The PDK used here is IHP SG13G2 with a modified .lib file: the timing, capacitance and power values were changed, while the .lef, .gds and wire RC files are unchanged. All results below are for the modified .lib, and differ from what the original PDK gives.

## src/rtl/jtdsp16_fetch.sv

```systemverilog
// jtdsp16_fetch: instruction register, decode and squash/interrupt sequencing ahead of the XAAU.
// Define JTDSP16_FETCH_IRQSYNC_EN to pass irq_req through a two-flop synchronizer.
module jtdsp16_fetch (
   input  logic        clk,
   input  logic        rst,
   input  logic        cen,
   input  logic [15:0] rom_data,
   input  logic        irq_req,
   input  logic        halt,
   output logic        goto_ja,
   output logic        call_ja,
   output logic        goto_b,
   output logic        icall,
   output logic        imm_load,
   output logic        ram_load,
   output logic        post_inc,
   output logic        pc_halt,
   output logic        do_start,
   output logic [10:0] do_data,
   output logic [2:0]  r_field,
   output logic [11:0] i_field,
   output logic        ext_irq,
   output logic        shadow
);
   logic [15:0] ir;
   logic [4:0]  t;
   logic        ir_valid, valid, irq, flow, squash_next, ireturn;

`ifdef JTDSP16_FETCH_IRQSYNC_EN
   logic [1:0] irq_sync;
   always_ff @(posedge clk or posedge rst)
      if (rst) irq_sync <= '0;
      else if (cen) irq_sync <= {irq_sync[0], irq_req};
   assign irq = irq_sync[1];
`else
   assign irq = irq_req;
`endif

   assign t        = ir[15:11];
   assign valid    = ir_valid & ~halt;
   assign goto_ja  = valid & (ir[15:12] == 4'b0000);
   assign call_ja  = valid & (ir[15:12] == 4'b1000);
   assign goto_b   = valid & (t == 5'b11000);
   assign icall    = valid & (t == 5'b11100);
   assign imm_load = valid & (t == 5'b01010);
   assign ram_load = valid & (t == 5'b01011);
   assign post_inc = ram_load & ir[0];
   assign do_start = valid & (t == 5'b01110);
   assign pc_halt  = halt;
   assign do_data  = ir[10:0];
   assign r_field  = ir[6:4];
   assign i_field  = ir[11:0];
   assign ireturn  = goto_b & (ir[10:8] == 3'b001);
   assign flow     = goto_ja | call_ja | goto_b | icall | imm_load;
   // interrupts only enter on a plain instruction so the squashed word is a clean return point
   assign ext_irq     = irq & ~shadow & valid & ~flow & ~do_start;
   assign squash_next = flow | ext_irq;

   always_ff @(posedge clk or posedge rst)
      if (rst) begin
         ir       <= '0;
         ir_valid <= 1'b0;
         shadow   <= 1'b0;
      end else if (cen && !halt) begin
         ir       <= rom_data;
         ir_valid <= ~squash_next;
         if (ext_irq) shadow <= 1'b1;
         else if (ireturn && shadow) shadow <= 1'b0;
      end
endmodule

```

## config.mk

```make
export PLATFORM = ihp-sg13g2
export DESIGN_NAME = jtdsp16_fetch
export DESIGN_NICKNAME = d
export VERILOG_FILES = /design/src/rtl/jtdsp16_fetch.sv
export SDC_FILE = /design/constraint.sdc
export NUM_CORES = 1
export LEC_CHECK = 0
export BUFFER_PORTS_ARGS = -buffer_cell sg13g2_buf_1
export CORE_AREA = 18 18 81 84
export CTS_CLUSTER_DIAMETER = 120
export DETAILED_ROUTE_END_ITERATION = 16
export DIE_AREA = 0 0 99 102
export LIB_FILES = /design/modified/sg13g2_stdcell_typ_1p20V_25C.lib
export PLACE_DENSITY = 0.89
export SLEW_MARGIN = 20
export SYNTH_ARGS = -nofsm -noshare
export SYNTH_HDL_FRONTEND = slang
export SYNTH_SLANG_ARGS = --single-unit
```

## constraint.sdc

```tcl
create_clock -name clk -period 3.1 [get_ports clk]
set_input_delay 0.31 -clock clk [delete_from_list [all_inputs] [get_ports clk]]
set_output_delay 0.31 -clock clk [all_outputs]
set_load 0.03 [all_outputs]
```

## ihp-sg13g2_excerpts/config.mk

```make
# Excerpt of ihp-sg13g2/config.mk
# The design's config.mk overrides what is set with ?=.
export DONT_USE_CELLS += \
sg13g2_lgcp_1 \
sg13g2_sighold \
sg13g2_slgcp_1 \
sg13g2_dfrbp_2
export IO_PLACER_V ?= Metal2
export IO_PLACER_H ?= Metal3
export CORE_MARGIN ?= 17.5
export PLACE_DENSITY ?= 0.65
export MIN_ROUTING_LAYER    ?= Metal2
export MAX_ROUTING_LAYER    ?= Metal5
```

## ihp-sg13g2_excerpts/tech.lef

```lef
# Excerpt of ihp-sg13g2/lef/sg13g2_tech.lef
LAYER Metal1
  TYPE ROUTING ;
  DIRECTION HORIZONTAL ;
  PITCH 0.42 ;
  WIDTH 0.16 ;
END Metal1
LAYER Metal2
  TYPE ROUTING ;
  DIRECTION VERTICAL ;
  PITCH 0.48 ;
  WIDTH 0.20 ;
END Metal2
LAYER Metal3
  TYPE ROUTING ;
  DIRECTION HORIZONTAL ;
  PITCH 0.42 ;
  WIDTH 0.20 ;
END Metal3
LAYER Metal4
  TYPE ROUTING ;
  DIRECTION VERTICAL ;
  PITCH 0.48 ;
  WIDTH 0.20 ;
END Metal4
LAYER Metal5
  TYPE ROUTING ;
  DIRECTION HORIZONTAL ;
  PITCH 0.42 ;
  WIDTH 0.20 ;
END Metal5
# Excerpt of ihp-sg13g2/lef/sg13g2_stdcell.lef
SITE CoreSite
  CLASS CORE ;
  SIZE 0.48 BY 3.78 ;
END CoreSite
```

## ihp-sg13g2_excerpts/setRC.tcl

```tcl
# Excerpt of ihp-sg13g2/setRC.tcl
# kohm/um and pF/um, for estimates until the routed wires are extracted.
set_layer_rc -layer Metal2 -resistance 2.53519E-03 -capacitance 1.69121E-04
set_layer_rc -layer Metal3 -resistance 1.54329E-03 -capacitance 1.82832E-04
set_layer_rc -layer Metal4 -resistance 6.31424E-04 -capacitance 1.66454E-04
set_layer_rc -layer Metal5 -resistance 6.84051E-04 -capacitance 8.57431E-05
set_wire_rc -signal -resistance 2.07259E-03 -capacitance 1.73072E-04
set_wire_rc -clock -resistance 2.48603E-03 -capacitance 1.44812E-04
```

## ihp-sg13g2_excerpts/modified/cells.lib

```liberty
/* Modified .lib (not the original IHP SG13G2 values) */
/* An excerpt, not the whole library; the values are the modified ones that the flow read. It holds,
   for a selection of cell families, the type with the most total area after synthesis of run 1. It
   also covers part of the worst setup path after synthesis of run 1. Delay tables are given for
   some arcs of that path, cut to the rows and columns near its slews and loads. Further tables are
   examples, with their first few index points only. Everything else is left out. */
/* /design/modified/sg13g2_stdcell_typ_1p20V_25C.lib (modified) */
library (sg13g2_stdcell_typ_1p20V_25C) {
  delay_model : table_lookup;
  capacitive_load_unit (1,pf);
  leakage_power_unit : "1pW";
  time_unit : "1ns";
  voltage_unit : "1V";
  input_threshold_pct_fall : 50;
  input_threshold_pct_rise : 50;
  nom_voltage : 1.2;
  output_threshold_pct_fall : 50;
  output_threshold_pct_rise : 50;
  slew_lower_threshold_pct_fall : 20;
  slew_lower_threshold_pct_rise : 20;
  slew_upper_threshold_pct_fall : 80;
  slew_upper_threshold_pct_rise : 80;
  power_lut_template (POWER_7x7ds1) {
    variable_1 : input_transition_time;
    variable_2 : total_output_net_capacitance;
  }
  lu_table_template (TIMING_DELAY_7x7ds1) {
    variable_1 : input_net_transition;
    variable_2 : total_output_net_capacitance;
  }
  power_lut_template (passive_POWER_7x1ds1) {
    variable_1 : input_transition_time;
  }
  cell (sg13g2_a221oi_1) {
    area : 14.5152;
    cell_leakage_power : 146.806;
    pin (Y) {
      direction : "output";
      function : "!((A1*A2)+(B1*B2)+C1)";
      timing () {
        related_pin : "A1";
        timing_sense : negative_unate;
        timing_type : combinational;
        cell_rise (TIMING_DELAY_7x7ds1) {
          index_1 ("0.0186, 0.0966, 0.174");
          index_2 ("0.001, 0.0234, 0.039");
          values ( \
            "0.103586, 0.298129, 0.431573", \
            "0.131083, 0.327666, 0.461442", \
            "0.150167, 0.34993, 0.48399" \
          );
        }
      }
    }
    pin (A1) {
      direction : "input";
      capacitance : 0.00264023;
    }
    pin (A2) {
      direction : "input";
      capacitance : 0.0026722;
    }
    pin (B1) {
      direction : "input";
      capacitance : 0.00260283;
    }
    pin (B2) {
      direction : "input";
      capacitance : 0.00268833;
    }
    pin (C1) {
      direction : "input";
      capacitance : 0.00254175;
    }
  }
  cell (sg13g2_and2_1) {
    area : 9.072;
    cell_leakage_power : 114.216;
    pin (X) {
      direction : "output";
      function : "(A*B)";
      timing () {
        related_pin : "B";
        timing_sense : positive_unate;
        timing_type : combinational;
        cell_rise (TIMING_DELAY_7x7ds1) {
          index_1 ("0.6408, 1.263");
          index_2 ("0.001, 0.0234, 0.039");
          values ( \
            "0.192946, 0.273226, 0.315953", \
            "0.247006, 0.340258, 0.384663" \
          );
        }
      }
    }
    pin (A) {
      direction : "input";
      capacitance : 0.00305107;
    }
    pin (B) {
      direction : "input";
      capacitance : 0.00304334;
    }
  }
  cell (sg13g2_buf_1) {
    area : 7.2576;
    cell_leakage_power : 135.69;
    pin (X) {
      direction : "output";
      function : "A";
      timing () {
        related_pin : "A";
        timing_sense : positive_unate;
        timing_type : combinational;
        cell_rise (TIMING_DELAY_7x7ds1) {
          index_1 ("0.0186, 0.0966");
          index_2 ("0.001, 0.0234");
          values ( \
            "0.0591441, 0.137225", \
            "0.0987394, 0.177581" \
          );
        }
      }
      internal_power () {
        related_pin : "A";
        rise_power (POWER_7x7ds1) {
          index_1 ("0.0186, 0.0966, 0.174");
          index_2 ("0.001, 0.0234");
          values ( \
            "0.0084002, 0.0090029", \
            "0.00800128, 0.00849529", \
            "0.00805713, 0.00841953" \
          );
        }
      }
    }
    pin (A) {
      direction : "input";
      capacitance : 0.0026029;
    }
  }
  cell (sg13g2_dfrbpq_1) {
    area : 48.9888;
    cell_leakage_power : 653.46;
    pin (Q) {
      direction : "output";
      function : "IQ";
      timing () {
        related_pin : "CLK";
        timing_sense : non_unate;
        timing_type : rising_edge;
        cell_fall (TIMING_DELAY_7x7ds1) {
          index_1 ("0.0186, 0.0966");
          index_2 ("0.001, 0.0234");
          values ( \
            "0.273084, 0.370139", \
            "0.339652, 0.43693" \
          );
        }
      }
    }
    pin (CLK) {
      direction : "input";
      capacitance : 0.0025758;
      internal_power () {
        rise_power (passive_POWER_7x1ds1) {
          index_1 ("0.0186, 0.0966, 0.174");
          values ( \
            "0.0109363, 0.0105539, 0.01058" \
          );
        }
      }
    }
    pin (D) {
      direction : "input";
      capacitance : 0.00132025;
    }
    pin (RESET_B) {
      direction : "input";
      capacitance : 0.00473059;
    }
    ff (IQ,IQN) {
      clear : "RESET_B'";
      clocked_on : "CLK";
      next_state : "D";
    }
  }
  cell (sg13g2_inv_1) {
    area : 5.4432;
    cell_leakage_power : 45.3623;
    pin (Y) {
      direction : "output";
      function : "!(A)";
      timing () {
        related_pin : "A";
        timing_sense : negative_unate;
        timing_type : combinational;
        cell_rise (TIMING_DELAY_7x7ds1) {
          index_1 ("0.0186, 0.0966, 0.174");
          index_2 ("0.001, 0.0234, 0.039");
          values ( \
            "0.0322866, 0.133288, 0.201175", \
            "0.0625384, 0.199985, 0.270577", \
            "0.0776511, 0.252817, 0.331642" \
          );
        }
      }
    }
    pin (A) {
      direction : "input";
      capacitance : 0.00252336;
    }
  }
  cell (sg13g2_mux2_1) {
    area : 18.144;
    cell_leakage_power : 224.168;
    pin (X) {
      direction : "output";
      function : "(!S*A0)+(S*A1)";
      timing () {
        related_pin : "A0";
        timing_sense : positive_unate;
        timing_type : combinational;
        cell_rise (TIMING_DELAY_7x7ds1) {
          index_1 ("0.0186, 0.0966");
          index_2 ("0.001, 0.0234, 0.039");
          values ( \
            "0.0878716, 0.166418, 0.21579", \
            "0.127371, 0.206288, 0.255768" \
          );
        }
      }
      internal_power () {
        related_pin : "S";
        rise_power (POWER_7x7ds1) {
          index_1 ("0.0186, 0.0966, 0.174");
          index_2 ("0.001, 0.0234, 0.039");
          values ( \
            "0.0122536, 0.0127674, 0.0128046", \
            "0.0121303, 0.0126181, 0.0126969", \
            "0.0120882, 0.0124804, 0.0125635" \
          );
        }
      }
    }
    pin (A0) {
      direction : "input";
      capacitance : 0.00283616;
    }
    pin (A1) {
      direction : "input";
      capacitance : 0.0029423;
    }
    pin (S) {
      direction : "input";
      capacitance : 0.00515132;
    }
  }
  cell (sg13g2_nand2b_1) {
    area : 9.072;
    cell_leakage_power : 101.608;
    pin (Y) {
      direction : "output";
      function : "!(!A_N*B)";
      timing () {
        related_pin : "A_N";
        timing_sense : positive_unate;
        timing_type : combinational;
        cell_fall (TIMING_DELAY_7x7ds1) {
          index_1 ("0.0186, 0.0966");
          index_2 ("0.001, 0.0234");
          values ( \
            "0.0977345, 0.24755", \
            "0.147979, 0.29872" \
          );
        }
      }
    }
    pin (A_N) {
      direction : "input";
      capacitance : 0.00199554;
    }
    pin (B) {
      direction : "input";
      capacitance : 0.00269258;
    }
  }
  cell (sg13g2_nor3_1) {
    area : 9.072;
    cell_leakage_power : 138.823;
    pin (Y) {
      direction : "output";
      function : "!(A+B+C)";
    }
    pin (A) {
      direction : "input";
      capacitance : 0.00264966;
    }
    pin (B) {
      direction : "input";
      capacitance : 0.00265959;
    }
    pin (C) {
      direction : "input";
      capacitance : 0.00255091;
    }
  }
  cell (sg13g2_nor4_1) {
    area : 10.8864;
    pin (Y) {
      direction : "output";
      function : "!(A+B+C+D)";
      timing () {
        related_pin : "D";
        timing_sense : negative_unate;
        timing_type : combinational;
        cell_rise (TIMING_DELAY_7x7ds1) {
          index_1 ("0.0966, 0.174, 0.3294");
          index_2 ("0.0234, 0.039, 0.0648");
          values ( \
            "0.52727, 0.792612, 1.23034", \
            "0.566297, 0.831414, 1.26918", \
            "0.649345, 0.916141, 1.35285" \
          );
        }
      }
    }
    pin (A) {
      direction : "input";
      capacitance : 0.00262834;
    }
    pin (B) {
      direction : "input";
      capacitance : 0.00264264;
    }
    pin (C) {
      direction : "input";
      capacitance : 0.00261565;
    }
    pin (D) {
      direction : "input";
      capacitance : 0.00249268;
    }
  }
  cell (sg13g2_o21ai_1) {
    area : 9.072;
    cell_leakage_power : 153.234;
    pin (Y) {
      direction : "output";
      function : "!((A1+A2)*B1)";
      timing () {
        related_pin : "A1";
        timing_sense : negative_unate;
        timing_type : combinational;
        cell_rise (TIMING_DELAY_7x7ds1) {
          index_1 ("0.0186, 0.0966, 0.174");
          index_2 ("0.001, 0.0234");
          values ( \
            "0.0955833, 0.319787", \
            "0.136348, 0.366126", \
            "0.162854, 0.405784" \
          );
        }
      }
    }
    pin (A1) {
      direction : "input";
      capacitance : 0.0034727;
    }
    pin (A2) {
      direction : "input";
      capacitance : 0.00344082;
    }
    pin (B1) {
      direction : "input";
      capacitance : 0.00330592;
    }
  }
  cell (sg13g2_or3_1) {
    area : 12.7008;
    cell_leakage_power : 167.035;
    pin (X) {
      direction : "output";
      function : "(A+B+C)";
      timing () {
        related_pin : "A";
        timing_sense : positive_unate;
        timing_type : combinational;
        cell_rise (TIMING_DELAY_7x7ds1) {
          index_1 ("0.0186, 0.0966");
          index_2 ("0.001, 0.0234");
          values ( \
            "0.0968346, 0.198296", \
            "0.158163, 0.260215" \
          );
        }
      }
    }
    pin (A) {
      direction : "input";
      capacitance : 0.00249046;
    }
    pin (B) {
      direction : "input";
      capacitance : 0.00242652;
    }
    pin (C) {
      direction : "input";
      capacitance : 0.00230696;
    }
  }
}
```

(results with the modified .lib)
== Word-level counts from Yosys, hierarchy flattened ==
Index checks and enable logic that the tools add are counted.
Storage, ports and cells
  register bits after elaboration: 18
  logic and storage cells: 42
  bits of input ports: 21
  output and inout port bits: 37
Cells by class
  equal/unequal tests: 7
  bitwise logic cells: 24
  multiplexer cells: 2
  reduce and logical (&&, ||, !) cells: 6
Operators with widths (count)
  $eq A5 B4 Y1 const B: 3
  $and A1 B1 Y1: 14
  $eq A5 B5 Y1 const B: 2
  $not A1 Y1: 5
  $or A1 B1 Y1: 5
  $eq A4 B4 Y1 const B: 1
  $logic_not A4 Y1: 1
  $eq A3 B1 Y1 const B: 1
  $logic_and A1 B1 Y1: 2
  $mux W1: 2
  $reduce_and A2 Y1: 1
  $reduce_bool A2 Y1: 1
  $logic_not A1 Y1: 1

== Depth between registers and ports, before layout ==
Gate-level depths: netlist of run 1.
  depth after elaboration: 12
  mapped depth: 4

== Worst setup path after synthesis of run 1 ==
OpenSTA, ideal clock, no wires.
  path kind: register to output
  start: register ir[15]
  end: output post_inc
  cell stages (with the launch flop): 4
  arrival time: 1.552 ns
  buffers on the path: 0
  required time: 2.790 ns
  path slack: 1.238 ns
  path through: dfrbpq_1 -> nand2b_1 -> nor4_1 -> and2_1
Between the ends
  word-level cells in the longest chain between the ends: 3
Ends and longest elaborated chain
  from (decl): line 25  | logic [15:0] ir;
  from (signal assigned): line 65  | ir <= rom_data;
  $eq A5 B4 Y1: line 46  | assign ram_load = valid & (t == 5'b01011);
  $and A1 B1 Y1: line 46
  via ram_load: line 15  | output logic ram_load,
  $and A1 B1 Y1: line 47  | assign post_inc = ram_load & ir[0];
  to (decl): line 16  | output logic post_inc,
The timed path passes the listed nets, and every way through them passes these cells.

== Worst setup path after layout of run 1 ==
  start: register ir[12]
  end: output ext_irq
Between the ends
  word-level cells in the longest chain between the ends: 9
  elaborated cells on any way between the ends: 20
  classes of those cells: eq/ne: 5; bitwise: 14; reduce/logical: 1
Ends and longest elaborated chain
  $eq A4 B4 Y1 or $logic_not A4 Y1 (tied branches): line 42, 41
  $and A1 B1 Y1 (on tied branches): line 42, 41
  $or A1 B1 Y1 (4 in a row): line 54  | assign flow = goto_ja | call_ja | goto_b | icall | imm_load;
  $not A1 Y1: line 56  | assign ext_irq = irq & ~shadow & valid & ~flow & ~do_start;
  $and A1 B1 Y1: line 56
  $and A1 B1 Y1 (*): line 56
  to (decl): line 22  | output logic ext_irq,
Mark *: on every way between the ends. The rest lies on a longest branch, timed or not.

== Use of the excerpt's cells after synthesis of run 1 ==
Instances and area
  dfrbpq_1: count 18, area of all instances 881.8 µm²
  mux2_1: count 15, area of all instances 272.2 µm²
  buf_1: count 28, area of all instances 203.2 µm²
  nor3_1: count 6, area of all instances 54.4 µm²
  nand2b_1: count 4, area of all instances 36.3 µm²
  and2_1: count 3, area of all instances 27.2 µm²
  o21ai_1: count 3, area of all instances 27.2 µm²
  or3_1: count 2, area of all instances 25.4 µm²
  inv_1: count 4, area of all instances 21.8 µm²
  a221oi_1: count 1, area of all instances 14.5 µm²
  nor4_1: count 1, area of all instances 10.9 µm²
  types not in the excerpt (9): count 19, area of all instances 181.4 µm²
  total: count 104, area of all instances 1756.3 µm²

== Slew, load and delay along the worst setup path after synthesis of run 1 ==
OpenSTA, ideal clock, no wires.
Start of the path
  path kind: register to output
  clock arrival at the launching flip-flop: 0.0000 ns
Arc by arc
  dfrbpq_1: pins CLK -> Q, transitions rise -> fall, input transition 0.0000 ns, load capacitance 0.0124 pF, cell delay 0.3064 ns
  nand2b_1: pins A_N -> Y, transitions fall -> fall, input transition 0.0833 ns, load capacitance 0.0123 pF, cell delay 0.2151 ns
  nor4_1: pins D -> Y, transitions fall -> rise, input transition 0.1418 ns, load capacitance 0.0331 pF, cell delay 0.7151 ns
  and2_1: pins B -> X, transitions rise -> rise, input transition 0.8615 ns, load capacitance 0.0300 pF, cell delay 0.3153 ns
End of the path
  arrival time: 1.5519 ns
  required time: 2.7900 ns
  path slack: 1.2381 ns

(results with the modified .lib)
==> results.md, run 1 <==
* Status: finished clean
* Vias in the first global route at 790
* Max VDD drop at 3.096 mV
* Post-DRT Antenna Nets at 0
* GRT Total Usage at 5.476%
* Max incr delay on CP at 410 ps
* Simple-Gate Fraction of Synth Area at 18.60%
* Gr ovfl total at 0
* Post-DP HPWL at 3.193 mm
* WHS at 308.0 ps
* Post-synthesis mux area share at 15.50%
* Layout cell share with drive strength beyond 1 at 6.294%
* XOR/XNOR share of the synthesized area at 0%
* Area of placed instances at 1987 um2
* Detail-routed via count per cell at 5.273
* Yosys Warn Count at 1
* Global placer's final weighted congestion at 0.4997
* Final-report setup violation count at 0
* Post-route design area at 2047 um2
* TAP cells at 0
* Post-cts resize count at 0
* Max Clk Rate at 511.9 MHz
* Rows at 17
* Max transition margin at 86.95%
* Total Neg Setup Slack at 0 ps
* Nets at 164
* Fin crit period at 1953 ps
* Drt pass-1 iters at 4
* Yosys top cell area share at 50.21%
* Max-fanout violation count at 0
* CTS tree: done
* Largest net degree at the start of global routing at 9
* Vias at 754
* Die Y-Extent at 102 um
* Post-Route Skew at 1.484 ps
* Crit end category: primary output
* First-pass GRT wire length at 5.760 mm
* Die Wd at 99 um
* Residual DRC at 0
* Worst EP required at 2790 ps
* Max Fanout on Critical Path at 5
* RSZ-0062 raised after global routing: no
* Seq/Total Area, Yosys at 50.21%
* Hold WC Path Type: input port to register
* Final Max Slew Viols at 0
* Final Cycle Share at 63.01%
* Type of origin of the critical path: register
* Area contributors post-synth: dfrbpq_1 (50%), mux2_1 (15%), buf_1 (12%)
* Arrival time of the worst setup path at 1640 ps
* Initial antenna violation count at 0
* Initial DRC Count at 81
* Cell taking the most area after synthesis: dfrbpq_1
* Commonest cells after routing, fill and taps aside: buf_1 (63), dfrbpq_1 (18), mux2_1 (15)
* Post-synthesis cell type count at 20
* Max cap viols at 0
* Core Util, Final at 51.04%
* Core footprint at 4010 um2
* CTS H-tree lvls at 2
* Ant. Diodes at 0
* Syn Area/Cell at 16.89 um2
* Main combinational cell family by area after synthesis: simple AND/OR/NAND/NOR gates
* Slew @ Worst Pin at 327.2 ps
* Crit Path Class: register to primary output
* Sinks on Clock Net at 18
* Net Count, Synth at 125
* Pwr dens at 317.6 nW/um2
* CTS Hold Bufs at 0
* Final Hold Vio Count at 0
* Leak at 140.1 nW
* CP top delay family: simple AND/OR/NAND/NOR gates
* Port bufs at 57
* #FFs+latches synth at 18
* Post-synthesis compound-gate area fraction at 2.376%
* Commonest non-fill, non-tap cell in the layout: buf_1
* CP cell instances: nand2b_1 -> nor3_1 -> or3_1 -> nor2_1 -> buf_1
* Reg clk slew, reported paths at 60 ps
* Ports at 58
* CP max-delay cell: dfrbpq_1
* Layout area overhead at 16.53%
* Max Used Layer: Metal4
* Wl on Metal2 at 2.241 mm
* Metal4 WL post-DR at 74 um
* Die area at 10100 um2
* Detail Route Metal3 WL at 1.527 mm
* Drt total wl at 3.843 mm
* CP bufs+invs at 1
* CTS Buf Count at 5
* Starting Density at 43.80%
* CTS Buffer Depth at 2
* Routed WL per cell at 26.87 um
* Clock latency on the worst-skew pair at 230 ps
* Setup repair bufs after CTS at 0
* Cells after synthesis at 104
* Synth Cell Area at 1756 um2
* CTS root buf: buf_2
-- path summary, 6_finish.rpt --
check | slack [ps] | start | to | depth (start not counted)
setup / recovery | 1150 | ir[12] | ext_irq | 5
hold / removal | 310 | rom_data[11] | ir[11] | 3
setup reg to reg | 1560 | ir[12] | shadow | 4
hold reg to reg | 560 | ir[7] | ir[7] | 1
max in group asynchronous | 2180 | rst | ir[12] | 3
min in group asynchronous | 570 | rst | ir[9] | 2
-- Yosys cell counts --
library cell	number
dfrbpq_1	18
nand2b_1	4
and2_1	3
or3_1	2
nand3_1	2
or4_1	1
o21ai_1	3
nor3_2	1
or2_1	1
nand2_1	4
a221oi_1	1
nand2b_2	2
buf_1	28
nor3_1	6
inv_1	4
mux2_1	15
buf_2	1
nor4_1	1
nor2b_2	1
nor2_1	6
-- worst min-delay path: stages --
cell and delay (ps):
buf_1 60, nand2_1 50, o21ai_1 60
-- cell type report --
class	instances	area, um2
Clock buffer	7	59.88
Fill cell	240	1963
Inverter	4	21.77
Multi-Input combinational cell	53	640.5
Sequential cell	18	881.8
Timing Repair Buffer	61	442.7
-- layer usage --
layer   track usage [%]  vias up
Metal5                0        -
Metal4                0        0
Metal3            7.618        8
Metal2            15.04      333
Metal1                -      413
-- flip-flops by register name, summed over array words and instances, names as in the netlist --
signal,count
ir,16
ir_valid,1
shadow,1
-- through the flow --
stage	std cells	total power [mW]	setup slack, ps
6_report	143	0.6499	1147
5_1_grt	143	0.6749	945.6
4_1_cts	143	0.6537	1157
3_5_place_dp	136	0.5496	1311
3_3_place_gp	136	0.5430	1422
2_1_floorplan	104	0.5099	1238
-- report_power, final --
| part | internal, mW | total (mW) | switching (mW) |
|---|---|---|---|
| clock | 0.0573 | 0.106 | 0.0489 |
| sequential | 0.353 | 0.378 | 0.0248 |
| combinational | 0.0665 | 0.166 | 0.0993 |
| total | 0.477 | 0.650 | 0.173 |
-- cell families after synthesis --
group / count (synthesis)
simple gates: 34
compound gates: 4
buf+inv: 33
flops: 18
mux: 15
Power figures use the tool's default switching activity.
==> run 2: changes to the inputs <==
clock period = 1.9 ns   (was 3.1 ns; I/O delays follow)
(results with the modified .lib)
==> run 2 against run 1 <==
Count of clock-buffer cells in the layout is the same. Cell area grew 2.1%. Critical path depth is the same. First-iteration DRC count grew 31%. Core utilization grew 1.1 points. Sequential power grew 64%. Register-to-register slack lost 1200 ps. Clock power grew 67%.
==> results.md, run 2 (synthesis gave the netlist of run 1 again) <==
* Status: finished clean
* Type of origin of the critical path: register
* Max cap viols at 0 (unchanged)
* Post-Route Skew at 2.673 ps (+1.189 ps)
* Max transition margin at 89.54% (+2.6 points)
* Fin crit period at 1761 ps
* Detail-routed via count per cell at 5.366 (+1.8%)
* Drt pass-1 iters at 4 (unchanged)
* Arrival time of the worst setup path at 1570 ps (-70 ps)
* Residual DRC at 0 (unchanged)
* Layout Cells excl Fill at 145 (+1.4%)
* Layout area overhead at 19.01%
* Crit end category: primary output
* Top Registers: ir: 16 flops, ir_valid: 1 flops, shadow: 1 flops
* Layout cell share with drive strength beyond 1 at 12.41% (+6.1 points)
* Flip-flop and latch area at 890.9 um2 (+1.0%)
* Commonest non-fill, non-tap cell in the layout: buf_1
* Max reg flops at 16 (unchanged)
* Initial antenna violation count at 0 (unchanged)
* Pwr dens at 513.7 nW/um2 (+62%)
* PnR worst setup slack at 139.2 ps (-1007 ps)
* Port bufs at 57 (unchanged)
* CTS Buffer Depth at 2 (unchanged)
* Post-DP HPWL at 3.260 mm (+2.1%)
* Max VDD drop at 3.108 mV (+0.39%)
* CTS tree: done
* Global placer's final weighted congestion at 0.5017 (+0.40%)
* Post-DRT Antenna Nets at 0 (unchanged)
* Die Wd at 99 um (unchanged)
* Area occupied by multi-input gates at 656.8 um2 (+2.5%)
* Rows at 17 (unchanged)
* Crit Path Class: register to primary output
* Dpl cells at 137 (+0.74%)
* Hold WC Path Type: input port to register
* Sinks on Clock Net at 18 (unchanged)
* Fillers at 245 (+2.1%)
* Final-report setup violation count at 0 (unchanged)
* First-pass GRT wire length at 5.983 mm (+3.9%)
* Clock latency on the worst-skew pair at 230 ps (about the same)
* Ports at 58 (unchanged)
* Final Cycle Share at 92.67%
* Area of placed instances at 1994 um2 (+0.37%)
* Max-fanout violation count at 0 (unchanged)
* Post-route design area at 2090 um2 (+2.1%)
* Slew @ Worst Pin at 262.3 ps (-64.83 ps)
* Vias in the first global route at 792 (+0.25%)
* Leak at 135.9 nW (-3.0%)
* Place WS at 335.8 ps (-975.0 ps)
* CTS H-tree lvls at 2 (unchanged)
* Largest net degree at the start of global routing at 9 (unchanged)
* Reg clk slew, reported paths at 70 ps (about the same)
* Die area at 10100 um2 (unchanged)
* Core footprint at 4010 um2 (unchanged)
* CTS root buf: buf_2
* Gr ovfl total at 0 (unchanged)
* Worst EP required at 1710 ps (-1080 ps)
* Total Neg Setup Slack at 0 ps (unchanged)
* Final Hold Vio Count at 0 (unchanged)
* Final Max Slew Viols at 0 (unchanged)
* Initial DRC Count at 106 (+31%)
* CTS Buf Count at 5 (unchanged)
* Routed WL per cell at 27.54 um (+2.5%)
* TAP cells at 0 (unchanged)
* Reg with most FFs: ir
* Nets at 166 (+1.2%)
* Max Clk Rate at 567.9 MHz
* Drt total wl at 3.994 mm (+3.9%)
* Die Y-Extent at 102 um (unchanged)
* Max Fanout on Critical Path at 8 (+3)
* Starting Density at 43.80% (unchanged)
* CTS Hold Bufs at 0 (unchanged)
* GRT Total Usage at 5.747% (+0.27 points)
* Commonest cells after routing, fill and taps aside: buf_1 (63), mux2_1 (15), dfrbpq_1 (13)
* Vias at 778 (+3.2%)
* Ant. Diodes at 0 (unchanged)
run 2: cell count changes in the layout (fill, tap and decap cells not counted), sizes merged:
cell,change
buf,+2
run 2: worst paths after layout:
check / slack, ps / from / end / depth (start not counted)
worst min register to register: 540 / ir[1] / ir[1] / 1
worst max-delay path: 140 / ir[11] / ext_irq / 5
min in group asynchronous: 420 / rst / ir_valid / 2
max in group asynchronous: 1100 / rst / ir[10] / 3
worst max register to register: 380 / ir[12] / shadow / 4
worst min-delay path: 180 / rom_data[14] / ir[14] / 2
run 2: critical path: stages, from the launching register on:
cell and delay [ps]:
dfrbpq_2 420, nand2b_1 200, nor3_1 80, or3_1 300, nor2_1 130, buf_1 210
run 2: metal layers:
layer / global-route usage [%] / wire (um) / vias to the layer above
Metal1: - / - / 415
Metal2: 15.70 / 2186 / 332
Metal3: 7.507 / 1514 / 31
Metal4: 0.7052 / 292 / 0
Metal5: 0 / 0 / -
run 2: cell type report:
class	instances	share of cell area [%]
flip-flops and latches	18	42.62
inverters	4	1.042
repair buffers	63	22.05
multi-input cells	53	31.42
clock buffers	7	2.865
run 2: timing repair:
item / CTS / global route
setup buffers: 0 / 1
setup endpoints to repair: 0 / 5
gates resized for setup: 0 / 9
run 2: where the power goes:
| part | internal [mW] | switching, mW | total [mW] |
|---|---|---|---|
| clock network | 0.0936 | 0.0833 | 0.177 |
| logic | 0.112 | 0.164 | 0.277 |
| registers | 0.580 | 0.0400 | 0.620 |
run 2: metrics by stage:
stage / util, % / hold WS (ps) / power (mW)
after CTS: 51.22 / 164.0 / 1.068
after global routing: 52.13 / 143.9 / 1.120
after floorplan: - / 353.9 / 0.8319
after global placement: 49.73 / 436.7 / 0.8850
after detailed placement: 49.73 / 438.1 / 0.8963
final: 52.13 / 180.7 / 1.074
==> run 3: changes to the inputs <==
==> constraint.sdc (replaced) <==
create_clock -name clk -period 1.9 [get_ports clk]
set_input_delay 0.38 -clock clk [delete_from_list [all_inputs] [get_ports clk]]
set_output_delay 0.38 -clock clk [all_outputs]
set_load 0.03 [all_outputs]
(results with the modified .lib)
==> run 3 against run 2 <==
Global-route usage shrank 0.22 points. Largest power group unchanged. Worst hold slack improved by 180 ps. Count of clock-buffer cells in the layout did not move. Highest routed layer unchanged. Non-clock buffer count rose by 10.
==> results.md, run 3 (synthesis gave the netlist of run 1 again) <==
* Status: finished clean
* Final-report setup violation count at 0 (unchanged)
* Max-fanout violation count at 0 (unchanged)
* Core footprint at 4010 um2 (unchanged)
* Starting Density at 43.80% (unchanged)
* Initial DRC Count at 73 (-31%)
* Leak at 132.4 nW (-2.5%)
* First-pass GRT wire length at 5.824 mm (-2.7%)
* Die Wd at 99 um (unchanged)
* Layout cell share with drive strength beyond 1 at 21.94% (+9.5 points)
* Clock latency on the worst-skew pair at 240 ps (about the same)
* Largest net degree at the start of global routing at 9 (unchanged)
* Gr ovfl total at 0 (unchanged)
* Hold WC Path Type: input port to register
* Max Clk Rate at 534.6 MHz (-5.9%)
* Total Neg Setup Slack at 0 ps (unchanged)
* Drt pass-1 iters at 4 (unchanged)
* Reg clk slew, reported paths at 80 ps (about the same)
* Post-Route Skew at 9.542 ps (+6.870 ps)
* Max Fanout on Critical Path at 4 (-4)
* Crit end category: primary output
* Reg2reg end: shadow
* Die area at 10100 um2 (unchanged)
* Detail-routed via count per cell at 5.284 (-1.5%)
* Max transition margin at 88.97% (-0.56 points)
* Slew @ Worst Pin at 276.5 ps (+14.14 ps)
* Sw Share at 27.00% (+0.21 points)
* Ant. Diodes at 0 (unchanged)
* Initial antenna violation count at 0 (unchanged)
* TAP cells at 0 (unchanged)
* Max reg flops at 16 (unchanged)
* Startpoint of the most critical hold path: rom_data[9]
* CTS root buf: buf_2
* Layout area overhead at 27.58%
* Arrival time of the worst setup path at 1490 ps (-80 ps)
* Post-DRT Antenna Nets at 0 (unchanged)
* Post-DP HPWL at 3.209 mm (-1.6%)
* Layout Cells excl Fill at 155 (+6.9%)
* CTS H-tree lvls at 2 (unchanged)
* Fillers at 225 (-8.2%)
* Max VDD drop at 3.218 mV (+3.5%)
* Global placer's final weighted congestion at 0.5288 (+5.4%)
* Port bufs at 57 (unchanged)
* Reg2reg start: ir[12]
* Internal at 0.8097 mW (+3.0%)
* Flip-flop and latch area at 892.7 um2 (+0.20%)
* RSZ-0062 raised after global routing: yes
* Clock share of power at 16.0% (-0.5 points)
* Worst EP required at 1520 ps (-190 ps)
* Net Switching at 0.2995 mW (+4.1%)
* Type of origin of the critical path: register
* Final Max Slew Viols at 0 (unchanged)
* Pwr dens at 495.1 nW/um2 (-3.6%)
* Die Y-Extent at 102 um (unchanged)
* Crit Path Class: register to primary output
* Commonest non-fill, non-tap cell in the layout: buf_1
* Sinks on Clock Net at 18 (unchanged)
* Flop pwr share at 55.8% (-1.9 points)
* Hold path depth at 2 (unchanged)
* FF-to-FF path depth at 5 (+1)
* Hold Path End: ir[9]
* Area occupied by multi-input gates at 685.8 um2 (+4.4%)
* Dpl cells at 137 (unchanged)
* Drt total wl at 4.130 mm (+3.4%)
* GRT Total Usage at 5.528% (-0.22 points)
* Rows at 17 (unchanged)
* Max cap viols at 0 (unchanged)
* Combinational cell fraction of total power at 28.1% (+2.3 points)
* Top Registers: ir: 16 flops, ir_valid: 1 flops, shadow: 1 flops
* CTS tree: done
* Fin crit period at 1871 ps (+109.8 ps)
* Commonest cells after routing, fill and taps aside: buf_1 (64), mux2_1 (15), buf_2 (14)
* CTS Buf Count at 5 (unchanged)
* Vias in the first global route at 795 (+0.38%)
* CTS Buffer Depth at 2 (unchanged)
* FF-to-FF setup slack at 300 ps (-80 ps)
* Vias at 819 (+5.3%)
* Reg with most FFs: ir
* Routed WL per cell at 26.65 um (-3.3%)
* Final Cycle Share at 98.45% (+5.8 points)
* Final Hold Vio Count at 0 (unchanged)
* Ports at 58 (unchanged)
* Nets at 176 (+6.0%)
* Residual DRC at 0 (unchanged)
==> run 3: cell types whose count changed in the layout (fill, tap and decap cells not counted), sizes merged <==
cell	before	now
buf	70	80
==> run 3: cell type report <==
type,count,area share (%)
multi-input cells,53,30.61
flip-flops and latches,18,39.84
inverters,4,1.053
clock buffers,7,2.672
repair buffers,73,25.83
==> run 3: metal layers <==
metal	part of all wire, %	routed length [um]	track usage, %
Metal2	56	2299	15.56
Metal3	41	1689	7.395
Metal4	3.4	140	0
Metal5	0	0	0
==> run 3: worst max path at each step <==
stage	start	endpoint	slack, ps	depth (start not counted)
after global placement	halt	imm_load	130	6
after detailed placement	halt	imm_load	110	6
after global routing	ir_valid	goto_ja	-80	5
after CTS	ir[15]	ext_irq	-4	5
after floorplan	halt	goto_ja	220	4
final	ir[12]	ext_irq	30	5
==> run 3: repair_timing <==
| item | in CTS | in global routing |
|---|---|---|
| pin swaps | 1 | 3 |
| gates resized for setup | 9 | 17 |
| setup buffers | 4 | 7 |
| hold buffers | 0 | 0 |
| endpoints found under the setup margin | 5 | 9 |
==> run 3: stage by stage <==
stage	utilization, %	hold WS, ps	power (mW)	cell area (um2)	setup WS, ps
after floorplan	-	490.5	0.8331	1767	215.1
after global placement	50.00	506.1	0.8862	2005	126.7
after detailed placement	50.00	518.4	0.8990	2005	108.9
after CTS	52.85	353.5	1.087	2119	-4.016
after global routing	55.88	325.1	1.158	2241	-83.77
final	55.88	364.8	1.109	2241	29.40
==> run 3: worst max-delay path, cell delays in order (launching register included) <==
cell and delay (ps):
dfrbpq_2 400, nand2b_2 210, nor2_1 90, or3_1 260
nor2_2 150, buf_8 140
==> run 3: power groups by stage <==
| stage | combinational (mW) | sequential, mW | clock, mW |
|---|---|---|---|
| final | 0.312 | 0.619 | 0.178 |
| after CTS | 0.287 | 0.616 | 0.183 |
| after global placement | 0.268 | 0.618 | 0 |
| after detailed placement | 0.275 | 0.624 | 0 |
| after global routing | 0.332 | 0.625 | 0.201 |
| after floorplan | 0.213 | 0.620 | 0 |
